This run uses the ASAP7 PDK with modified .lib files. The gates' delay, capacitance and power values were changed, so the results differ from those of the original ASAP7. The other PDK files (.lef, .gds, wire RC) are unchanged.

### config.mk
export PLATFORM = asap7
export DESIGN_NAME = link_vc_tx_sched
export DESIGN_NICKNAME = d
export VERILOG_FILES = /design/src/rtl/link_vc_tx_sched.sv
export SDC_FILE = /design/constraint.sdc
export NUM_CORES = 1
export LEC_CHECK = 0
export ABC_AREA = 1
export BC_NLDM_LIB_FILES = /design/modified/asap7sc7p5t_AO_RVT_FF_nldm_211120.lib /design/modified/asap7sc7p5t_INVBUF_RVT_FF_nldm_220122.lib /design/modified/asap7sc7p5t_OA_RVT_FF_nldm_211120.lib /design/modified/asap7sc7p5t_SIMPLE_RVT_FF_nldm_211120.lib /design/modified/asap7sc7p5t_SEQ_RVT_FF_nldm_220123.lib
export BUFFER_PORTS_ARGS = -buffer_cell BUFx2_ASAP7_75t_R
export CELL_PAD_IN_SITES_DETAIL_PLACEMENT = 0
export CELL_PAD_IN_SITES_GLOBAL_PLACEMENT = 1
export CORE_MARGIN = 1
export CORE_UTILIZATION = 40
export CORNER = BC
export CTS_BUF_LIST = BUFx8_ASAP7_75t_R
export DETAILED_ROUTE_END_ITERATION = 16
export GPL_TIMING_DRIVEN = 0
export PLACE_DENSITY = 0.87
export SLEW_MARGIN = 20
export SYNTH_ARGS = -nofsm -noshare
export SYNTH_HDL_FRONTEND = slang
export SYNTH_SLANG_ARGS = --single-unit
### constraint.sdc
# times in ps, capacitances in fF
create_clock -name clk -period 240 [get_ports clk]
set_input_delay 12 -clock clk [delete_from_list [all_inputs] [get_ports clk]]
set_output_delay 12 -clock clk [all_outputs]
set_load 0.5 [all_outputs]
### src/rtl/link_vc_tx_sched.sv
// Three-VC round-robin packet scheduler onto one 16-bit link transmit stream.
// Optional build macro LINK_TX_MAXLEN_CHECK_EN adds max-length truncation with a DRAIN state.
module link_vc_tx_sched #(
  parameter int MAX_WORDS = 20
) (
  input  logic        clk,
  input  logic        rst_n,
  input  logic [2:0]  i_vc_valid,
  input  logic [2:0]  i_vc_sop,
  input  logic [2:0]  i_vc_eop,
  input  logic [47:0] i_vc_data,
  output logic [2:0]  o_vc_ready,
  input  logic        i_link_up,
  input  logic [2:0]  i_link_xoff,
  output logic        o_link_valid,
  output logic        o_link_sop,
  output logic        o_link_eop,
  output logic [15:0] o_link_data,
  output logic        o_busy,
  output logic [1:0]  o_cur_vc,
  output logic        o_proto_err
);

  if (MAX_WORDS < 2 || MAX_WORDS > 255) begin : g_bad_max_words
    $error("MAX_WORDS must be in 2..255");
  end

`ifdef LINK_TX_MAXLEN_CHECK_EN
  typedef enum logic [1:0] {IDLE = 2'd0, SEND = 2'd1, DRAIN = 2'd2} state_t;
  localparam logic [7:0] MAX_CNT = 8'(MAX_WORDS);
  logic [7:0] cnt_q, cnt_d;
`else
  typedef enum logic [1:0] {IDLE = 2'd0, SEND = 2'd1} state_t;
`endif

  state_t      state_q, state_d;
  logic [1:0]  ptr_q, ptr_d;
  logic [1:0]  cur_q, cur_d;
  logic        bubble_q, bubble_d;
  logic [2:0]  elig;
  logic        gnt_vld;
  logic [1:0]  gnt;
  logic [1:0]  scan_vc;
  logic        xfer, fwd_sop, fwd_eop, err;
  logic [15:0] fwd_data;

  function automatic logic [1:0] next_vc(input logic [1:0] v);
    return (v == 2'd2) ? 2'd0 : v + 2'd1;
  endfunction

  function automatic logic [15:0] vc_word(input logic [47:0] d, input logic [1:0] v);
    case (v)
      2'd0:    return d[15:0];
      2'd1:    return d[31:16];
      default: return d[47:32];
    endcase
  endfunction

  // xoff and link_up only matter here; a started packet ignores them.
  // bubble_q blocks the grant in the cycle right after any packet end.
  assign elig = i_vc_valid & i_vc_sop & ~i_link_xoff & {3{i_link_up & ~bubble_q}};

  always_comb begin
    gnt_vld = 1'b0;
    gnt     = 2'd0;
    scan_vc = ptr_q;
    for (int k = 0; k < 3; k++) begin
      if (!gnt_vld && elig[scan_vc]) begin
        gnt_vld = 1'b1;
        gnt     = scan_vc;
      end
      scan_vc = next_vc(scan_vc);
    end
  end

  // Handshake: a word moves on a VC exactly when i_vc_valid[v] & o_vc_ready[v].
  always_comb begin
    state_d    = state_q;
    ptr_d      = ptr_q;
    cur_d      = cur_q;
    bubble_d   = 1'b0;
    o_vc_ready = 3'b000;
    xfer       = 1'b0;
    fwd_sop    = 1'b0;
    fwd_eop    = 1'b0;
    fwd_data   = 16'h0000;
    err        = 1'b0;
`ifdef LINK_TX_MAXLEN_CHECK_EN
    cnt_d      = cnt_q;
`endif
    case (state_q)
      IDLE: begin
        // Stray non-sop words are swallowed so a broken source cannot stall.
        o_vc_ready = i_vc_valid & ~i_vc_sop;
        err        = |(i_vc_valid & ~i_vc_sop);
        if (gnt_vld) begin
          o_vc_ready[gnt] = 1'b1;
          xfer     = 1'b1;
          fwd_sop  = 1'b1;
          fwd_eop  = i_vc_eop[gnt];
          fwd_data = vc_word(i_vc_data, gnt);
          if (i_vc_eop[gnt]) begin
            ptr_d    = next_vc(gnt);
            bubble_d = 1'b1;
          end else begin
            state_d = SEND;
            cur_d   = gnt;
`ifdef LINK_TX_MAXLEN_CHECK_EN
            cnt_d   = 8'd1;
`endif
          end
        end
      end
      SEND: begin
        o_vc_ready[cur_q] = 1'b1;
        if (i_vc_valid[cur_q]) begin
          xfer     = 1'b1;
          fwd_eop  = i_vc_eop[cur_q];
          fwd_data = vc_word(i_vc_data, cur_q);
          err      = i_vc_sop[cur_q];
          if (i_vc_eop[cur_q]) begin
            state_d  = IDLE;
            ptr_d    = next_vc(cur_q);
            bubble_d = 1'b1;
          end
`ifdef LINK_TX_MAXLEN_CHECK_EN
          else if (cnt_q + 8'd1 == MAX_CNT) begin
            fwd_eop = 1'b1;
            err     = 1'b1;
            state_d = DRAIN;
          end
          cnt_d = cnt_q + 8'd1;
`endif
        end
      end
`ifdef LINK_TX_MAXLEN_CHECK_EN
      DRAIN: begin
        o_vc_ready[cur_q] = 1'b1;
        if (i_vc_valid[cur_q] && i_vc_eop[cur_q]) begin
          state_d  = IDLE;
          ptr_d    = next_vc(cur_q);
          bubble_d = 1'b1;
        end
      end
`endif
      default: state_d = IDLE;
    endcase
  end

  always_ff @(posedge clk or negedge rst_n) begin
    if (!rst_n) begin
      state_q      <= IDLE;
      ptr_q        <= 2'd0;
      cur_q        <= 2'd0;
      bubble_q     <= 1'b0;
      o_link_valid <= 1'b0;
      o_link_sop   <= 1'b0;
      o_link_eop   <= 1'b0;
      o_link_data  <= 16'h0000;
      o_busy       <= 1'b0;
      o_cur_vc     <= 2'd3;
      o_proto_err  <= 1'b0;
    end else begin
      state_q      <= state_d;
      ptr_q        <= ptr_d;
      cur_q        <= cur_d;
      bubble_q     <= bubble_d;
      o_link_valid <= xfer;
      o_link_sop   <= fwd_sop;
      o_link_eop   <= fwd_eop;
      o_link_data  <= fwd_data;
      o_busy       <= (state_d != IDLE);
      o_cur_vc     <= (state_d != IDLE) ? cur_d : 2'd3;
      o_proto_err  <= err;
    end
  end

`ifdef LINK_TX_MAXLEN_CHECK_EN
  always_ff @(posedge clk or negedge rst_n) begin
    if (!rst_n) cnt_q <= 8'd0;
    else        cnt_q <= cnt_d;
  end
`endif

endmodule

### asap7_excerpts/config.mk
# Some lines of asap7/config.mk
# The design's config.mk overrides what is set with ?=.
export DONT_USE_CELLS          = *x1p*_ASAP7* *xp*_ASAP7*
export DONT_USE_CELLS          += SDF* ICG*
export PLACE_DENSITY ?= 0.60
export MIN_ROUTING_LAYER       ?= M2
export MIN_CLK_ROUTING_LAYER   ?= M4
export MAX_ROUTING_LAYER       ?= M7
### asap7_excerpts/tech.lef
# Some lines of asap7/lef/asap7_tech_1x_201209.lef
LAYER M1
  TYPE ROUTING ;
  DIRECTION VERTICAL ;
  PITCH 0.036 ;
  WIDTH 0.018 ;
END M1
LAYER M2
  TYPE ROUTING ;
  DIRECTION HORIZONTAL ;
  WIDTH 0.018 ;
  PITCH 0.045 0.036 ;
END M2
LAYER M3
  TYPE ROUTING ;
  DIRECTION VERTICAL ;
  PITCH 0.036 ;
  WIDTH 0.018 ;
END M3
LAYER M4
  TYPE ROUTING ;
  DIRECTION HORIZONTAL ;
  PITCH 0.048 ;
  WIDTH 0.024 ;
END M4
LAYER M5
  TYPE ROUTING ;
  DIRECTION VERTICAL ;
  PITCH 0.048 ;
  WIDTH 0.024 ;
END M5
LAYER M6
  TYPE ROUTING ;
  DIRECTION HORIZONTAL ;
  PITCH 0.064 ;
  WIDTH 0.032 ;
END M6
LAYER M7
  TYPE ROUTING ;
  DIRECTION VERTICAL ;
  PITCH 0.064 ;
  WIDTH 0.032 ;
  TYPE ROUTING ;
  DIRECTION VERTICAL ;
END M7
# Some lines of asap7/lef/asap7sc7p5t_28_R_1x_220121a.lef
SITE asap7sc7p5t
  CLASS CORE ;
  SIZE 0.054 BY 0.270 ;
END asap7sc7p5t
### asap7_excerpts/setRC.tcl
# Some lines of asap7/setRC.tcl
# Resistance in kohm and capacitance in fF, per um of wire. Final timing uses extracted values instead.
set_layer_rc -layer M2 -resistance 4.62311E-02 -capacitance 1.84542E-01
set_layer_rc -layer M3 -resistance 3.63251E-02 -capacitance 1.53955E-01
set_layer_rc -layer M4 -resistance 2.03083E-02 -capacitance 1.89434E-01
set_layer_rc -layer M5 -resistance 1.93005E-02 -capacitance 1.71593E-01
set_layer_rc -layer M6 -resistance 1.18619E-02 -capacitance 1.76146E-01
set_layer_rc -layer M7 -resistance 1.25311E-02 -capacitance 1.47030E-01
set_wire_rc -signal -resistance 3.23151E-02 -capacitance 1.73323E-01
set_wire_rc -clock -resistance 5.13971E-02 -capacitance 1.44549E-01
### asap7_excerpts/modified/cells.lib
/* Modified .lib (not the original ASAP7 values) */
/* Excerpt of the modified library that the flow read. It holds, for a selection of cell families,
   the type with the most instances after synthesis of the first run. Some cells of the worst setup
   path after layout of the first run are included. Some of that path's arcs have their delay table,
   with only the index points near the path's slews and loads. Of an arc's conditions, only those
   that set its delay on the path are kept. Further tables are examples, with their first few index
   points only. All files have the units and conditions of the first. Everything else is left out.
   */
/* /design/modified/asap7sc7p5t_AO_RVT_FF_nldm_211120.lib (modified) */
library (asap7sc7p5t_AO_RVT_FF_nldm_211120) {
  delay_model : table_lookup;
  capacitive_load_unit (1,ff);
  leakage_power_unit : "1pW";
  time_unit : "1ps";
  voltage_unit : "1V";
  input_threshold_pct_fall : 50;
  input_threshold_pct_rise : 50;
  nom_voltage : 0.77;
  output_threshold_pct_fall : 50;
  output_threshold_pct_rise : 50;
  slew_lower_threshold_pct_fall : 10;
  slew_lower_threshold_pct_rise : 10;
  slew_upper_threshold_pct_fall : 90;
  slew_upper_threshold_pct_rise : 90;
  lu_table_template (delay_template_7x7_x1) {
    variable_1 : input_net_transition;
    variable_2 : total_output_net_capacitance;
  }
  cell (AO221x1_ASAP7_75t_R) {
    area : 0.1458;
    pin (Y) {
      direction : output;
      function : "(A1 * A2) + (B1 * B2) + (C)";
      timing () {
        related_pin : "B2";
        timing_sense : positive_unate;
        timing_type : combinational;
        when : "(A1 * !A2 * B1 * !C)";
        cell_fall (delay_template_7x7_x1) {
          index_1 ("5, 10");
          index_2 ("0.72, 1.44, 2.88");
          values ( \
            "16.6537, 18.8388, 22.4554", \
            "17.6822, 19.8699, 23.4919" \
          );
        }
      }
    }
    pin (A1) {
      direction : input;
      capacitance : 0.755133;
      rise_capacitance : 0.744307;
      fall_capacitance : 0.755133;
    }
    pin (A2) {
      direction : input;
      capacitance : 0.705905;
      rise_capacitance : 0.70181;
      fall_capacitance : 0.705905;
    }
    pin (B1) {
      direction : input;
      capacitance : 0.821426;
      rise_capacitance : 0.821406;
      fall_capacitance : 0.821426;
    }
    pin (B2) {
      direction : input;
      capacitance : 0.774124;
      rise_capacitance : 0.774124;
      fall_capacitance : 0.766816;
    }
    pin (C) {
      direction : input;
      capacitance : 0.769553;
      rise_capacitance : 0.758431;
      fall_capacitance : 0.769553;
    }
  }
  cell (AO22x1_ASAP7_75t_R) {
    area : 0.13122;
    leakage_power () {
      value : 104.941;
    }
    pin (Y) {
      direction : output;
      function : "(A1 * A2) + (B1 * B2)";
    }
    pin (A1) {
      direction : input;
      capacitance : 0.597774;
      rise_capacitance : 0.597774;
      fall_capacitance : 0.597437;
    }
    pin (A2) {
      direction : input;
      capacitance : 0.649574;
      rise_capacitance : 0.641599;
      fall_capacitance : 0.649574;
    }
    pin (B1) {
      direction : input;
      capacitance : 0.63286;
      rise_capacitance : 0.63286;
      fall_capacitance : 0.625383;
    }
    pin (B2) {
      direction : input;
      capacitance : 0.671226;
      rise_capacitance : 0.671226;
      fall_capacitance : 0.670395;
    }
  }
}
/* /design/modified/asap7sc7p5t_INVBUF_RVT_FF_nldm_220122.lib (modified) */
library (asap7sc7p5t_INVBUF_RVT_FF_nldm_211120) {
  lu_table_template (delay_template_7x7_x1) {
    variable_1 : input_net_transition;
    variable_2 : total_output_net_capacitance;
  }
  power_lut_template (power_template_7x7_x1) {
    variable_1 : input_transition_time;
    variable_2 : total_output_net_capacitance;
  }
  cell (BUFx2_ASAP7_75t_R) {
    area : 0.0729;
    leakage_power () {
      value : 162.65;
    }
    pin (Y) {
      direction : output;
      function : "A";
    }
    pin (A) {
      direction : input;
      capacitance : 0.582812;
      rise_capacitance : 0.582812;
      fall_capacitance : 0.582473;
    }
  }
  cell (BUFx6f_ASAP7_75t_R) {
    area : 0.1458;
    pin (Y) {
      direction : output;
      function : "A";
      timing () {
        related_pin : "A";
        timing_sense : positive_unate;
        timing_type : combinational;
        cell_rise (delay_template_7x7_x1) {
          index_1 ("10, 20");
          index_2 ("2.88, 5.76");
          values ( \
            "13.393, 15.1676", \
            "16.0549, 17.8501" \
          );
        }
      }
    }
    pin (A) {
      direction : input;
      capacitance : 1.34649;
      rise_capacitance : 1.34649;
      fall_capacitance : 1.34292;
    }
  }
  cell (INVx1_ASAP7_75t_R) {
    area : 0.04374;
    leakage_power () {
      value : 60.34;
    }
    pin (Y) {
      direction : output;
      function : "!A";
      internal_power () {
        related_pin : "A";
        rise_power (power_template_7x7_x1) {
          index_1 ("5, 10, 20");
          index_2 ("0.72, 1.44");
          values ( \
            "0.0952295, 0.0980776", \
            "0.0916897, 0.0934038", \
            "0.0929262, 0.093596" \
          );
        }
      }
    }
    pin (A) {
      direction : input;
      capacitance : 0.840971;
      rise_capacitance : 0.840924;
      fall_capacitance : 0.840971;
    }
  }
  cell (INVx2_ASAP7_75t_R) {
    area : 0.05832;
    pin (Y) {
      direction : output;
      function : "!A";
      timing () {
        related_pin : "A";
        timing_sense : negative_unate;
        timing_type : combinational;
        cell_rise (delay_template_7x7_x1) {
          index_1 ("5, 10, 20");
          index_2 ("2.88, 5.76");
          values ( \
            "4.64788, 7.27845", \
            "5.7999, 8.38467", \
            "7.65877, 10.7705" \
          );
        }
      }
    }
    pin (A) {
      direction : input;
      capacitance : 1.62415;
      rise_capacitance : 1.62297;
      fall_capacitance : 1.62415;
    }
  }
}
/* /design/modified/asap7sc7p5t_OA_RVT_FF_nldm_211120.lib (modified) */
library (asap7sc7p5t_OA_RVT_FF_nldm_211120) {
  lu_table_template (delay_template_7x7_x1) {
    variable_1 : input_net_transition;
    variable_2 : total_output_net_capacitance;
  }
  power_lut_template (power_template_7x7_x1) {
    variable_1 : input_transition_time;
    variable_2 : total_output_net_capacitance;
  }
  cell (OAI21x1_ASAP7_75t_R) {
    area : 0.11664;
    leakage_power () {
      value : 108.974;
    }
    pin (Y) {
      direction : output;
      function : "(!A1 * !A2) + (!B)";
      timing () {
        related_pin : "B";
        timing_sense : negative_unate;
        timing_type : combinational;
        when : "(!A1 * A2)";
        cell_fall (delay_template_7x7_x1) {
          index_1 ("5, 10, 20");
          index_2 ("0.72, 1.44, 2.88, 5.76");
          values ( \
            "5.38863, 6.67626, 9.14861, 14.0429", \
            "6.53865, 7.86849, 10.3301, 15.2577", \
            "8.12275, 9.86068, 12.7961, 17.7972" \
          );
        }
      }
      internal_power () {
        related_pin : "B";
        when : "(!A1 * A2)";
        rise_power (power_template_7x7_x1) {
          index_1 ("5, 10");
          index_2 ("0.72, 1.44, 2.88");
          values ( \
            "0.448331, 0.457, 0.469057", \
            "0.437945, 0.443176, 0.454229" \
          );
        }
      }
    }
    pin (A1) {
      direction : input;
      capacitance : 1.28878;
      rise_capacitance : 1.28878;
      fall_capacitance : 1.27392;
    }
    pin (A2) {
      direction : input;
      capacitance : 1.12208;
      rise_capacitance : 1.12071;
      fall_capacitance : 1.12208;
    }
    pin (B) {
      direction : input;
      capacitance : 1.43405;
      rise_capacitance : 1.4334;
      fall_capacitance : 1.43405;
    }
  }
}
/* /design/modified/asap7sc7p5t_SIMPLE_RVT_FF_nldm_211120.lib (modified) */
library (asap7sc7p5t_SIMPLE_RVT_FF_nldm_250407) {
  lu_table_template (delay_template_7x7) {
    variable_1 : input_net_transition;
    variable_2 : total_output_net_capacitance;
  }
  cell (AND3x1_ASAP7_75t_R) {
    area : 0.08748;
    cell_leakage_power : 136.058;
    leakage_power () {
      value : 136.058;
    }
    pin (Y) {
      direction : output;
      function : "(A * B * C)";
      timing () {
        related_pin : "A";
        timing_sense : positive_unate;
        timing_type : combinational;
        cell_rise (delay_template_7x7) {
          index_1 ("5, 10");
          index_2 ("0.72, 1.44");
          values ( \
            "15.393, 17.8948", \
            "16.6202, 19.108" \
          );
        }
      }
    }
    pin (A) {
      direction : input;
      capacitance : 0.77092;
      rise_capacitance : 0.769858;
      fall_capacitance : 0.77092;
    }
    pin (B) {
      direction : input;
      capacitance : 0.722687;
      rise_capacitance : 0.722687;
      fall_capacitance : 0.709506;
    }
    pin (C) {
      direction : input;
      capacitance : 0.761592;
      rise_capacitance : 0.761592;
      fall_capacitance : 0.747504;
    }
  }
  cell (NAND2x1_ASAP7_75t_R) {
    area : 0.08748;
    cell_leakage_power : 121.948;
    leakage_power () {
      value : 121.948;
    }
    pin (Y) {
      direction : output;
      function : "(!A) + (!B)";
      timing () {
        related_pin : "A";
        timing_sense : negative_unate;
        timing_type : combinational;
        cell_fall (delay_template_7x7) {
          index_1 ("5, 10, 20");
          index_2 ("1.44, 2.88");
          values ( \
            "6.23722, 8.79039", \
            "7.12702, 9.71442", \
            "8.31045, 11.2637" \
          );
        }
      }
    }
    pin (A) {
      direction : input;
      capacitance : 1.02503;
      rise_capacitance : 1.02503;
      fall_capacitance : 0.993044;
    }
    pin (B) {
      direction : input;
      capacitance : 1.02652;
      rise_capacitance : 1.02499;
      fall_capacitance : 1.02652;
    }
  }
  cell (NOR2x1_ASAP7_75t_R) {
    area : 0.08748;
    cell_leakage_power : 76.6077;
    leakage_power () {
      value : 76.6077;
    }
    pin (Y) {
      direction : output;
      function : "(!A * !B)";
    }
    pin (A) {
      direction : input;
      capacitance : 1.28554;
      rise_capacitance : 1.24225;
      fall_capacitance : 1.28554;
    }
    pin (B) {
      direction : input;
      capacitance : 1.30294;
      rise_capacitance : 1.30294;
      fall_capacitance : 1.30063;
    }
  }
  cell (NOR2x2_ASAP7_75t_R) {
    area : 0.1458;
    pin (Y) {
      direction : output;
      function : "(!A * !B)";
      timing () {
        related_pin : "A";
        timing_sense : negative_unate;
        timing_type : combinational;
        cell_fall (delay_template_7x7) {
          index_1 ("10, 20");
          index_2 ("1.44, 2.88");
          values ( \
            "8.78453, 10.6751", \
            "11.1442, 13.5408" \
          );
        }
      }
    }
    pin (A) {
      direction : input;
      capacitance : 2.48781;
      rise_capacitance : 2.40576;
      fall_capacitance : 2.48781;
    }
    pin (B) {
      direction : input;
      capacitance : 2.62736;
      rise_capacitance : 2.62736;
      fall_capacitance : 2.62238;
    }
  }
  cell (OR4x1_ASAP7_75t_R) {
    area : 0.10206;
    cell_leakage_power : 116.776;
    leakage_power () {
      value : 116.776;
    }
    pin (Y) {
      direction : output;
      function : "(A) + (B) + (C) + (D)";
      timing () {
        related_pin : "A";
        timing_sense : positive_unate;
        timing_type : combinational;
        cell_rise (delay_template_7x7) {
          index_1 ("5, 10, 20");
          index_2 ("0.72, 1.44");
          values ( \
            "9.96841, 12.0266", \
            "11.3927, 13.4534", \
            "13.3561, 15.4579" \
          );
        }
      }
    }
    pin (A) {
      direction : input;
      capacitance : 0.821163;
      rise_capacitance : 0.821163;
      fall_capacitance : 0.819225;
    }
    pin (B) {
      direction : input;
      capacitance : 0.767056;
      rise_capacitance : 0.75268;
      fall_capacitance : 0.767056;
    }
    pin (C) {
      direction : input;
      capacitance : 0.765418;
      rise_capacitance : 0.749583;
      fall_capacitance : 0.765418;
    }
    pin (D) {
      direction : input;
      capacitance : 0.788054;
      rise_capacitance : 0.770838;
      fall_capacitance : 0.788054;
    }
  }
  cell (TIEHIx1_ASAP7_75t_R) {
    area : 0.04374;
    cell_leakage_power : 1.15889;
    leakage_power () {
      value : 1.15889;
    }
    pin (H) {
      direction : output;
      function : "1";
    }
  }
}
/* /design/modified/asap7sc7p5t_SEQ_RVT_FF_nldm_220123.lib (modified) */
library (asap7sc7p5t_SEQ_RVT_FF_nldm_220123) {
  lu_table_template (delay_template_7x7) {
    variable_1 : input_net_transition;
    variable_2 : total_output_net_capacitance;
  }
  power_lut_template (passive_power_template_7x1) {
    variable_1 : input_transition_time;
  }
  cell (DFFASRHQNx1_ASAP7_75t_R) {
    area : 0.37908;
    leakage_power () {
      value : 194.484;
    }
    pin (QN) {
      direction : output;
      function : "IQN";
      timing () {
        related_pin : "CLK";
        timing_sense : non_unate;
        timing_type : rising_edge;
        cell_rise (delay_template_7x7) {
          index_1 ("10, 20, 40");
          index_2 ("1.44, 2.88");
          values ( \
            "31.9208, 36.3534", \
            "33.979, 38.4112", \
            "36.9633, 41.3967" \
          );
        }
      }
    }
    pin (CLK) {
      direction : input;
      capacitance : 0.523278;
      rise_capacitance : 0.523278;
      fall_capacitance : 0.523076;
      internal_power () {
        when : "(!D * !RESETN * !SETN * !QN)";
        rise_power (passive_power_template_7x1) {
          index_1 ("5, 10, 20");
          values ( \
            "0.18063, 0.178016, 0.175485" \
          );
        }
      }
    }
    pin (D) {
      direction : input;
      capacitance : 0.648366;
      rise_capacitance : 0.648366;
      fall_capacitance : 0.645331;
    }
    pin (RESETN) {
      direction : input;
      capacitance : 0.835025;
      rise_capacitance : 0.835025;
      fall_capacitance : 0.832315;
    }
    pin (SETN) {
      direction : input;
      capacitance : 1.21104;
      rise_capacitance : 1.20859;
      fall_capacitance : 1.21104;
    }
    ff (IQN,IQNN) {
      clear : "!SETN";
      clocked_on : "CLK";
      next_state : "!D";
      preset : "!RESETN";
    }
  }
}
(results with the modified .lib)
# The excerpt's cells in the synthesized netlist of the first run
[synth_cell_usage] cell_type="INVx1" n=82 area_um2=3.587
[synth_cell_usage] cell_type="NAND2x1" n=37 area_um2=3.237
[synth_cell_usage] cell_type="OAI21x1" n=31 area_um2=3.616
[synth_cell_usage] cell_type="DFFASRHQNx1" n=27 area_um2=10.235
[synth_cell_usage] cell_type="AO22x1" n=26 area_um2=3.412
[synth_cell_usage] cell_type="BUFx2" n=10 area_um2=0.729
[synth_cell_usage] cell_type="INVx2" n=7 area_um2=0.408
[synth_cell_usage] cell_type="NOR2x1" n=6 area_um2=0.525
[synth_cell_usage] cell_type="AND3x1" n=5 area_um2=0.437
[synth_cell_usage] cell_type="AO221x1" n=3 area_um2=0.437
[synth_cell_usage] cell_type="BUFx6f" n=2 area_um2=0.292
[synth_cell_usage] cell_type="NOR2x2" n=1 area_um2=0.146
[synth_cell_usage] cell_type="OR4x1" n=1 area_um2=0.102
[synth_cell_usage] cell_type="TIEHIx1" n=1 area_um2=0.044
[synth_cell_usage] cell_type="other types (13)" n=69 area_um2=8.252
[synth_cell_usage] cell_type="all cells" n=308 area_um2=35.459

# Cell delays on the worst setup path of the routed design of the first run
# Extracted parasitics: loads include the wires, and delays are computed at the effective capacitance, not at the whole load.
[layout_launch] kind="register -> output" launch_clk_at_ps=38.1
[layout_path_arcs] cell_type="DFFASRHQNx1" pins="CLK to QN" edges="rise to rise" input_wire_delay_ps=0.0 input_slew_ps=16.2 load_cap_fF=1.50 cell_delay_ps=33.3 t_out_ps=71.4
[layout_path_arcs] cell_type="BUFx6f" pins="A to Y" edges="rise to rise" input_wire_delay_ps=0.1 input_slew_ps=14.3 load_cap_fF=4.87 cell_delay_ps=15.6 t_out_ps=87.2
[layout_path_arcs] cell_type="NAND2x1" pins="A to Y" edges="rise to fall" input_wire_delay_ps=0.3 input_slew_ps=9.0 load_cap_fF=1.77 cell_delay_ps=7.5 t_out_ps=94.9
[layout_path_arcs] cell_type="INVx2" pins="A to Y" edges="fall to rise" input_wire_delay_ps=0.2 input_slew_ps=9.8 load_cap_fF=5.55 cell_delay_ps=7.8 t_out_ps=102.9
[layout_path_arcs] cell_type="OAI21x1" pins="B to Y" edges="rise to fall" input_wire_delay_ps=0.7 input_slew_ps=13.3 load_cap_fF=1.21 cell_delay_ps=8.0 t_out_ps=111.6
[layout_path_arcs] cell_type="NAND2x1" pins="A to Y" edges="fall to rise" input_wire_delay_ps=0.1 input_slew_ps=10.1 load_cap_fF=0.99 cell_delay_ps=8.8 t_out_ps=120.6
[layout_path_arcs] cell_type="INVx1" pins="A to Y" edges="rise to fall" input_wire_delay_ps=0.1 input_slew_ps=10.0 load_cap_fF=2.14 cell_delay_ps=6.4 t_out_ps=127.1
[layout_path_arcs] cell_type="NAND2x2" pins="A to Y" edges="fall to rise" input_wire_delay_ps=0.2 input_slew_ps=9.0 load_cap_fF=5.62 cell_delay_ps=12.6 t_out_ps=139.9
[layout_path_arcs] cell_type="NAND2x2" pins="A to Y" edges="rise to fall" input_wire_delay_ps=0.4 input_slew_ps=19.6 load_cap_fF=3.14 cell_delay_ps=8.4 t_out_ps=148.8
[layout_path_arcs] cell_type="AOI21x1" pins="A1 to Y" edges="fall to rise" input_wire_delay_ps=0.2 input_slew_ps=13.9 load_cap_fF=1.54 cell_delay_ps=9.4 t_out_ps=158.3
[layout_path_arcs] cell_type="OAI21x1" pins="B to Y" edges="rise to fall" input_wire_delay_ps=0.1 input_slew_ps=12.5 load_cap_fF=3.88 cell_delay_ps=12.5 t_out_ps=170.9
[layout_path_arcs] cell_type="INVx3" pins="A to Y" edges="fall to rise" input_wire_delay_ps=0.6 input_slew_ps=19.3 load_cap_fF=5.71 cell_delay_ps=8.2 t_out_ps=179.7
[layout_path_arcs] cell_type="NOR2x2" pins="A to Y" edges="rise to fall" input_wire_delay_ps=0.9 input_slew_ps=11.7 load_cap_fF=2.75 cell_delay_ps=10.9 t_out_ps=191.6
[layout_path_arcs] cell_type="BUFx6f" pins="A to Y" edges="fall to fall" input_wire_delay_ps=0.4 input_slew_ps=15.4 load_cap_fF=2.14 cell_delay_ps=15.3 t_out_ps=207.2
[layout_path_arcs] cell_type="AO221x1" pins="B2 to Y" edges="fall to fall" input_wire_delay_ps=0.2 input_slew_ps=5.7 load_cap_fF=1.05 cell_delay_ps=17.7 t_out_ps=225.2
[layout_path_arcs] cell_type="BUFx3" pins="A to Y" edges="fall to fall" input_wire_delay_ps=0.1 input_slew_ps=9.1 load_cap_fF=0.77 cell_delay_ps=13.4 t_out_ps=238.7
[layout_path_end] arrival_ps=238.8 t_required_ps=228.0 setup_slack_ps=-10.8

(results with the modified .lib)
==> flow_metrics.env, run 1 <==
export IMPL_outcome="finished, violations left"
export IMPL_violations="hold timing, setup timing"
export IMPL_ctsHtreeMaxLevel=1
export IMPL_slew_violations=0
export IMPL_nNetsFinal=545
export IMPL_relSlewSlack_pct=67.4
export IMPL_fin_area_um2=50.1
export IMPL_antenna_cells=0
export IMPL_grt_pass1_vias=3283
export IMPL_die_y_um=11.4
export IMPL_hold_violations=1
export IMPL_wirelength_um=943
export IMPL_hp_class="primary input to flip-flop"
export IMPL_dr_pass1_iters=4
export IMPL_register_area_um2=10.2
export IMPL_synth_area_top_cells="DFFASRHQNx1 29%, OAI21x1 10%, INVx1 10%"
export IMPL_max_vdd_ir_drop_mv=9.04
export IMPL_p_leak_nw=42.3
export IMPL_clkSinkCount=27
export IMPL_root_buffer="BUFx8"
export IMPL_start_util_pct=41.3
export IMPL_maxCapViolCount=0
export IMPL_multi_input_area_um2=20.1
export IMPL_power_w=0.00127
export IMPL_placed_area_um2=45.0
export IMPL_finalCritPeriodShare_pct=104
export IMPL_start_kind="flip-flop"
export IMPL_fin_ws_ps=-10.8
export IMPL_setup_worst_path_class="flip-flop to output pin"
export IMPL_synth_area_um2=35.5
export IMPL_cts_inserted_buffers=3
export IMPL_grt_setup_unrepaired="yes"
export IMPL_rows=34
export IMPL_tightest_slew_ps=104
export IMPL_wl_per_cell_um=1.72
export IMPL_synth_cell_types=27
export IMPL_power_density_mw_per_mm2=25300
export IMPL_place_port_buffers=88
export IMPL_finClkSkew_ps=1.70
export IMPL_pin_count=89
export IMPL_coreArea_um2=85.8
export IMPL_dieArea_um2=130
export IMPL_via_per_inst=6.03
export IMPL_clk_path_buf_depth=2
export IMPL_nFillCells=473
export IMPL_synth_avg_cell_area_um2=0.115
export IMPL_period_needed_ps=251
export IMPL_grt_pass1_wl_um=1540
export IMPL_drt_iter0_markers=80
export IMPL_die_w_um=11.4
export IMPL_grt_start_max_net_pins=28
export IMPL_critical_path_required_ps=228
export IMPL_arrival_ps=239
export IMPL_drc=0
export IMPL_place_congestion=0.555
export IMPL_ys_ff_latch=27
export IMPL_clkTransAtPathRegs_ps=17
export IMPL_syn_to_final_growth_pct=41.4
export IMPL_track_usage_pct=8.88
export IMPL_num_vias=3313
export IMPL_netlist_top_cell_by_area="DFFASRHQNx1"
export IMPL_cts_tree="done"
export IMPL_hpwl_um=716
export IMPL_tns_ps=-29.1
export IMPL_crit_fanout=4
export IMPL_yosys_warnings=1
export IMPL_setup_viol=3
export IMPL_fin_util_pct=58.5
export IMPL_syn_inst=308
export IMPL_yosysTopAreaCellShare_pct=28.9
export IMPL_insertion_delay_ps=38
export IMPL_ant_nets=0
export IMPL_grt_ovfl_total=0
export IMPL_timing_hold_ws_ps=-0.368
export IMPL_ys_seq_area_share_pct=28.9
export IMPL_end_kind="output pin"
export IMPL_max_freq_mhz=3990
export IMPL_post_route_cells_drive_above_1_share_pct=37.0
==> state kept, by name (all words and copies together) (netlist names) <==
register,count
cur_q,2
ptr_q,2
o_link_valid,1
o_cur_vc,2
o_busy,1
o_link_sop,1
o_link_data,16
o_proto_err,1
bubble_q,1
==> kinds of logic (layout without fill, tap and decap cells) <==
group | Yosys count | in the layout | share of synthesized area, %
buffers and inverters | 103 | 250 | 14.7
flip-flops | 27 | 27 | 28.9
AND/OR/NAND/NOR | 72 | 72 | 22.5
AO/OA/AOI/OAI | 105 | 105 | 33.8
other | 1 | 27 | 0.123
==> where the power goes <==
group,leakage [nW],total (W),switching (W),internal (W)
registers,3.02,0.000162,0.0000333,0.000129
clock network,0.914,0.0000921,0.0000609,0.0000311
logic,38.4,0.00101,0.000692,0.000321
total,42.3,0.00127,0.000787,0.000481
==> area by class of cell <==
| cell class | count | area share (%) |
|---|---|---|
| plain buffers | 12 | 2.24 |
| clock buffers | 3 | 1.05 |
| clock inverters | 1 | 0.116 |
| inverters | 90 | 8.17 |
| multi-input cells | 177 | 40.1 |
| flip-flops and latches | 27 | 20.4 |
| well taps | 68 | 3.95 |
| tie cells | 27 | 2.36 |
| repair buffers | 144 | 21.6 |
==> critical path, cell delays in order (launching register included) <==
cell         delay [ps]
DFFASRHQNx1          33
BUFx6f               16
NAND2x1               7
INVx2                 8
OAI21x1               8
NAND2x1               9
INVx1                 6
NAND2x2              13
NAND2x2               8
AOI21x1               9
OAI21x1              12
INVx3                 8
NOR2x2               11
BUFx6f               15
AO221x1              18
BUFx3                13
==> synth_stat cells <==
library cell   n
INVx3          1
NAND2x1       37
NOR2x1         6
OAI22x1        2
AO221x1        3
OA21x2         2
OR4x1          1
OAI21x1       31
INVx2          7
INVx1         82
OA211x2        1
NAND3x2        1
AO22x1        26
NAND2x2        3
BUFx4f         1
AO21x1        26
OR3x1          1
DFFASRHQNx1   27
AO32x1         9
AOI21x1        5
AND3x1         5
BUFx2         10
NAND3x1       16
NOR2x2         1
NOR3x1         1
BUFx6f         2
TIEHIx1        1
==> placed cells by master (no fill, tap or decap), types with 16 or more instances in the layout <==
cell         count
AO21x1          26
AO22x1          26
BUFx2          131
BUFx3           21
DFFASRHQNx1     27
INVx1           82
NAND2x1         35
NAND3x1         16
OAI21x1         31
TIEHIx1         27
==> through the flow <==
stage	cells	worst slack [ps]
floorplan	334	15.3
finish	549	-10.8
global route	549	-18.2
detailed placement	490	-9.70
CTS	544	-8.55
global placement	490	-8.56
==> repair_timing <==
item / 4_1_cts / 5_1_grt
pin swaps: 12 / 2
endpoints found under the setup margin: 14 / 16
setup buffers: 14 / 6
endpoints found under the hold margin: 26 / 0
hold buffers: 37 / 0
gates cloned: 0 / 0
resized for setup: 9 / 2
==> worst paths after layout <==
path	start	endpoint	slack [ps]	cells after the start
setup / recovery	ptr_q[1]	o_vc_ready[0]	-11	15
hold / removal	i_vc_data[37]	o_link_data[5]	-0.4	4
setup reg to reg	bubble_q	o_link_data[4]	0.1	14
hold reg to reg	cur_q[0]	cur_q[0]	44	3
max in group asynchronous	rst_n	o_cur_vc[0]	192	2
min in group asynchronous	rst_n	o_link_data[15]	6	2
==> per-layer routing <==
layer / GRT usage (%) / wire (um)
M5: 3.20 / 51
M4: 2.22 / 109
M6: 0 / 0
M2: 20.2 / 341
M3: 17.7 / 440
M7: 0 / 0
Power figures use the tool's default switching activity.
==> inputs of run 2 (changes only) <==
--- a/config.mk
+++ b/config.mk
@@ -5,13 +5,12 @@
 export SDC_FILE = /design/constraint.sdc
 export NUM_CORES = 1
 export LEC_CHECK = 0
-export ABC_AREA = 1
 export BC_NLDM_LIB_FILES = /design/modified/asap7sc7p5t_AO_RVT_FF_nldm_211120.lib /design/modified/asap7sc7p5t_INVBUF_RVT_FF_nldm_220122.lib /design/modified/asap7sc7p5t_OA_RVT_FF_nldm_211120.lib /design/modified/asap7sc7p5t_SIMPLE_RVT_FF_nldm_211120.lib /design/modified/asap7sc7p5t_SEQ_RVT_FF_nldm_220123.lib
 export BUFFER_PORTS_ARGS = -buffer_cell BUFx2_ASAP7_75t_R
 export CELL_PAD_IN_SITES_DETAIL_PLACEMENT = 0
 export CELL_PAD_IN_SITES_GLOBAL_PLACEMENT = 1
 export CORE_MARGIN = 1
-export CORE_UTILIZATION = 40
+export CORE_UTILIZATION = 39
 export CORNER = BC
 export CTS_BUF_LIST = BUFx8_ASAP7_75t_R
 export DETAILED_ROUTE_END_ITERATION = 16
@@ -21,3 +20,4 @@
 export SYNTH_ARGS = -nofsm -noshare
 export SYNTH_HDL_FRONTEND = slang
 export SYNTH_SLANG_ARGS = --single-unit
+export TNS_END_PERCENT = 20
(results with the modified .lib)
==> run 2 against run 1 <==
  * Combinational power shrank 45%
  * Routed wire length fell by 14%
  * Critical path type unchanged
  * Total power is 36% lower
  * Sequential cell count unchanged
  * The run still ends with hold timing, setup timing unresolved
  * Area after synthesis down 17%
  * Synthesized cell count shrank 26%
  * Maximum frequency up 4.4%
  * Non-clock buffer count is 24 lower
  * Largest power group unchanged
  * Sequential share of layout area is 4.1 points higher
  * Final cell count fell by 20%
  * Count of clock-buffer cells in the layout did not move
==> flow_metrics.env, run 2 <==
export IMPL_outcome="finished, violations left"
export IMPL_violations="hold timing, setup timing"
export IMPL_crit_top_cell="AND2x4"
export IMPL_track_usage_pct=8.76
export IMPL_hpwl_um=617
export IMPL_synth_compound_area_share_pct=33.8
export IMPL_synth_comb_area_leader="compound AO/OA/AOI/OAI gates"
export IMPL_setup_viol=1
export IMPL_syn_to_final_growth_pct=41.6
export IMPL_final_cell_mix="119 x BUFx2, 35 x AO21x1, 34 x INVx1"
export IMPL_arrival_ps=228
export IMPL_max_freq_mhz=4170
export IMPL_grt_ovfl_total=0
export IMPL_coreArea_um2=72.3
export IMPL_synth_cell_types=37
export IMPL_synth_fa_ha_area_share_pct=0
export IMPL_wirelength_um=812
export IMPL_synthSimpleGateAreaFrac_pct=21.3
export IMPL_grt_setup_unrepaired="yes"
export IMPL_setup_worst_path_class="flip-flop to output pin"
export IMPL_drt_iter0_markers=70
export IMPL_yosys_warnings=1
export IMPL_dieArea_um2=114
export IMPL_end_kind="output pin"
export IMPL_yosysTopAreaCellShare_pct=34.8
export IMPL_wl_per_cell_um=1.86
export IMPL_netlist_top_cell_by_area="DFFASRHQNx1"
export IMPL_finalNonFillerCells=437
export IMPL_slew_violations=0
export IMPL_max_stage_delay_ps=45
export IMPL_finalCritPeriodShare_pct=100
export IMPL_synth_xor_area_share_pct=0
export IMPL_crit_slowest_cell="DFFASRHQNx1"
export IMPL_drc=0
export IMPL_grt_pass1_vias=2814
export IMPL_die_w_um=10.7
export IMPL_synthArstFlopShare_pct=100
export IMPL_crit_fanout=5
export IMPL_insertion_delay_ps=38
export IMPL_pin_count=89
export IMPL_largest_reg_flops=16
export IMPL_syn_inst=227
export IMPL_p_leak_nw=37.5
export IMPL_clkSinkCount=27
export IMPL_synth_flop_cell="DFFASRHQNx1"
export IMPL_hold_violations=1
export IMPL_final_common_cell="BUFx2"
export IMPL_yosysMostFrequentCell="AO21x1"
export IMPL_synth_area_top_cells="DFFASRHQNx1 35%, AO21x1 10%, AND2x2 7.1%"
export IMPL_ant_nets=0
export IMPL_root_buffer="BUFx8"
export IMPL_tightest_slew_ps=97.1
export IMPL_nNetsFinal=439
export IMPL_place_congestion=0.557
export IMPL_period_needed_ps=240
export IMPL_die_y_um=10.7
export IMPL_synth_common_cells="35 x AO21x1, 33 x INVx1, 27 x DFFASRHQNx1, 24 x AND2x2, 14 x AO221x1"
export IMPL_num_vias=2866
export IMPL_largest_register="o_link_data"
export IMPL_ys_ff_latch=27
export IMPL_timing_hold_ws_ps=-0.107
export IMPL_place_port_buffers=88
export IMPL_fin_util_pct=57.6
export IMPL_start_util_pct=40.7
export IMPL_tns_ps=-0.0943
export IMPL_clkTransAtPathRegs_ps=16
export IMPL_cts_tree="done"
export IMPL_ctsHtreeMaxLevel=1
export IMPL_grt_pass1_wl_um=1280
export IMPL_clk_path_buf_depth=2
export IMPL_relSlewSlack_pct=69.7
export IMPL_power_w=0.000810
export IMPL_max_vdd_ir_drop_mv=4.81
export IMPL_via_per_inst=6.56
export IMPL_post_route_cells_drive_above_1_share_pct=49.6
export IMPL_grt_start_max_net_pins=28
export IMPL_start_kind="flip-flop"
export IMPL_power_density_mw_per_mm2=19400
export IMPL_fin_ws_ps=-0.0943
export IMPL_hp_class="primary input to flip-flop"
export IMPL_synth_area_um2=29.4
export IMPL_ys_seq_area_share_pct=34.8
export IMPL_cts_inserted_buffers=3
export IMPL_maxCapViolCount=0
export IMPL_rows=31
export IMPL_antenna_cells=0
export IMPL_dp_cells=403
export IMPL_crit_chain="AND2x4 -> AND4x2 -> AND4x1 -> BUFx6f -> NOR2x2 -> AND2x4 -> OR3x1 -> BUFx3"
export IMPL_critical_path_required_ps=228
export IMPL_finClkSkew_ps=1.99
export IMPL_dr_pass1_iters=5
export IMPL_synth_avg_cell_area_um2=0.130
[run 2: changes by cell type after synthesis, sizes merged, moves of 16 or more]
cell and delta:
AND2 +27, AO22 -20, INV -54, NAND2 -35, NAND3 -16, OAI21 -29
[run 2: kinds of logic (layout without fill, tap and decap cells)]
family / count (synthesis) / after routing
simple gates: 63 / 63
compound gates: 86 / 86
buf+inv: 50 / 172
other cells: 1 / 27
flops: 27 / 27
[run 2: path summary, 6_finish.rpt]
path,slack (ps),cells after the start,end,start
min in group asynchronous,8,2,o_link_data[8],rst_n
worst min-delay path,-0.1,3,o_link_data[9],i_vc_data[9]
worst min register to register,45,3,o_busy,o_busy
worst max-delay path,-0.09,8,o_vc_ready[0],bubble_q
max in group asynchronous,196,2,o_cur_vc[0],rst_n
worst max register to register,13,9,o_link_data[8],bubble_q
[run 2: cell type report]
type	instances	area [um^2]
buffer	13	1.21
clock inverter	1	0.0437
tie	27	1.18
timing repair buffer	119	8.78
inverter	36	1.62
tap	62	1.81
fill	427	30.6
sequential	27	10.2
multi-input combinational	149	16.3
clock buffer	3	0.525
[run 2: metal layers]
metal	routed length (um)	GRT usage (%)	vias up
M7	0	0	-
M6	0	0	0
M5	74	4.31	0
M4	98	2.96	69
M3	368	17.1	209
M2	271	18.6	1493
M1	-	-	1095
[run 2: repair_timing]
item	CTS	global route
gates resized for setup	1	1
setup endpoints to repair	2	3
pin swaps	1	1
setup buffers	2	4
hold buffers	25	0
endpoints found under the hold margin	33	0
[run 2: metrics by stage]
| stage | cell area [um^2] | setup slack (ps) | hold WS, ps |
|---|---|---|---|
| floorplan | 30.6 | 37.6 | -7.60 |
| global placement | 38.8 | 14.8 | 29.7 |
| detailed placement | 38.8 | 14.8 | 29.7 |
| CTS | 41.3 | -6.21 | 0.342 |
| global route | 41.7 | -4.63 | 0.807 |
| finish | 41.7 | -0.0943 | -0.107 |
[run 2: critical path, delay by kind of cell, from the launching register on]
family | cells | cell delay [ps]
buffers and inverters | 2 | 30
and+or+nand+nor | 6 | 112
DFF | 1 | 45
[run 2: report_power, final]
group	switching, W	leakage (nW)	total, W	internal, W
Combinational	0.000328	33.6	0.000551	0.000223
Clock	0.0000579	0.884	0.0000888	0.0000309
Sequential	0.0000424	2.99	0.000171	0.000128
==> inputs of run 3 (changes only) <==
==> constraint.sdc (replaced) <==
# times in ps, capacitances in fF
create_clock -name clk -period 260 [get_ports clk]
set_input_delay 13 -clock clk [delete_from_list [all_inputs] [get_ports clk]]
set_output_delay 13 -clock clk [all_outputs]
set_load 0.5 [all_outputs]
(results with the modified .lib)
==> run 3 against run 2 <==
  * The flow now finishes without violations
  * First-iteration DRC count rose by 37%
  * Sequential share of layout area rose by 0.27 points
  * Total power is 8.1% lower
  * Utilization shrank 0.62 points
  * Critical path type unchanged
==> flow_metrics.env, run 3 (synthesized netlist as in run 2, its figures left out) <==
export IMPL_reg2regPathDepth=9
export IMPL_drc=0
export IMPL_place_port_buffers=88
export IMPL_max_freq_mhz=3950
export IMPL_start_kind="flip-flop"
export IMPL_max_vdd_ir_drop_mv=4.45
export IMPL_clkSinkCount=27
export IMPL_maxCapViolCount=0
export IMPL_critical_path_required_ps=247
export IMPL_hp_class="primary input to flip-flop"
export IMPL_ctsHtreeMaxLevel=1
export IMPL_fin_area_um2=41.2
export IMPL_die_y_um=10.7
export IMPL_die_w_um=10.7
export IMPL_placed_area_um2=38.8
export IMPL_crit_slowest_cell="DFFASRHQNx1"
export IMPL_crit_fanout=8
export IMPL_grt_ovfl_total=0
export IMPL_pre_cts_ws_ps=33.8
export IMPL_place_congestion=0.557
export IMPL_slew_violations=0
export IMPL_crit_family="simple AND/OR/NAND/NOR gates"
export IMPL_grt_pass1_vias=2805
export IMPL_arrival_ps=240
export IMPL_grt_setup_unrepaired="no"
export IMPL_end_kind="output pin"
export IMPL_wl_per_cell_um=1.87
export IMPL_finClkSkew_ps=1.92
export IMPL_largest_reg_flops=16
export IMPL_insertion_delay_ps=38
export IMPL_power_density_mw_per_mm2=18100
export IMPL_ant_nets=0
export IMPL_via_per_inst=6.59
export IMPL_post_route_cells_drive_above_1_share_pct=48.9
export IMPL_r2r_slack_ps=35
export IMPL_track_usage_pct=8.72
export IMPL_antenna_cells=0
export IMPL_hpwl_um=617
export IMPL_dieArea_um2=114
export IMPL_wirelength_um=809
export IMPL_root_buffer="BUFx8"
export IMPL_dp_cells=403
export IMPL_syn_to_final_growth_pct=40.0
export IMPL_r2r_start="cur_q[0]"
export IMPL_holdPathStages=3
export IMPL_hold_end="o_link_data[9]"
export IMPL_nNetsFinal=434
export IMPL_grt_pass1_wl_um=1270
export IMPL_hold_violations=0
export IMPL_tightest_slew_ps=97.6
export IMPL_finalNonFillerCells=432
export IMPL_p_leak_nw=36.6
export IMPL_num_vias=2846
export IMPL_setup_viol=0
export IMPL_finalCritPeriodShare_pct=97.3
export IMPL_crit_chain="AND2x4 -> AND4x2 -> AND4x1 -> BUFx6f -> NOR2x2 -> AND2x4 -> OR3x1 -> BUFx2"
export IMPL_max_stage_delay_ps=45
export IMPL_fin_ws_ps=7.15
export IMPL_period_needed_ps=253
export IMPL_clkTransAtPathRegs_ps=16
export IMPL_cts_tree="done"
export IMPL_setup_worst_path_class="flip-flop to output pin"
export IMPL_tns_ps=0
export IMPL_critical_path_buf_inv_count=2
export IMPL_relSlewSlack_pct=69.5
export IMPL_outcome="completed"
export IMPL_crit_top_cell="AND2x4"
export IMPL_rows=31
export IMPL_dr_pass1_iters=4
export IMPL_pin_count=89
export IMPL_start_util_pct=40.7
export IMPL_coreArea_um2=72.3
export IMPL_clk_path_buf_depth=2
export IMPL_hp_start="i_vc_data[9]"
export IMPL_reg2reg_to="o_link_data[8]"
export IMPL_final_common_cell="BUFx2"
export IMPL_final_cell_mix="120 x BUFx2, 35 x AO21x1, 34 x INVx1"
export IMPL_grt_start_max_net_pins=28
export IMPL_largest_register="o_link_data"
export IMPL_drt_iter0_markers=96
export IMPL_cts_inserted_buffers=3
export IMPL_timing_hold_ws_ps=0.712
## run 3: what timing repair did
action	in CTS	in global routing
setup buffers	0	1
hold buffers	25	0
resized for setup	1	0
hold endpoints to repair	26	0
setup endpoints to repair	1	1
## run 3: worst max-delay path by stage
stage / start / to / slack, ps / cells past startpoint
2_1_floorplan: bubble_q / cur_q[1] / 58 / 7
3_3_place_gp: bubble_q / o_vc_ready[1] / 34 / 9
3_5_place_dp: bubble_q / o_vc_ready[1] / 34 / 9
4_1_cts: bubble_q / o_vc_ready[0] / 3 / 8
5_1_grt: bubble_q / o_vc_ready[0] / 3 / 8
6_report: bubble_q / o_vc_ready[0] / 7 / 8
## run 3: power by group
group	total, W	leakage (nW)	switching (W)	internal [W]
clock	0.0000818	0.884	0.0000533	0.0000285
sequential	0.000157	2.99	0.0000389	0.000118
combinational	0.000506	32.7	0.000302	0.000204
## run 3: through the flow
| stage | utilization [%] | power, W |
|---|---|---|
| after floorplan | - | 0.000531 |
| after CTS | 56.9 | 0.000745 |
| after global routing | 57.0 | 0.000779 |
| after global placement | 53.6 | 0.000642 |
| final | 57.0 | 0.000745 |
| after detailed placement | 53.6 | 0.000645 |
## run 3: layout make-up
| type | count | area [um^2] |
|---|---|---|
| Tap cell | 62 | 1.81 |
| Sequential cell | 27 | 10.2 |
| Timing Repair Buffer | 114 | 8.33 |
| Fill cell | 423 | 31.1 |
| Buffer | 13 | 1.21 |
| Tie cell | 27 | 1.18 |
| Clock inverter | 1 | 0.0437 |
| Multi-Input combinational cell | 149 | 16.3 |
| Clock buffer | 3 | 0.525 |
| Inverter | 36 | 1.62 |
## run 3: worst min-delay path, cell delays in order
cell and delay (ps):
BUFx2 12, AO21x1 12, AO21x1 11
## run 3: layer usage
layer	up-vias	GRT usage [%]	wire length, um
M7	-	0	0
M6	0	0	0
M5	0	4.31	72
M4	67	2.96	94
M3	202	16.9	366
M2	1492	18.6	275
M1	1085	-	-
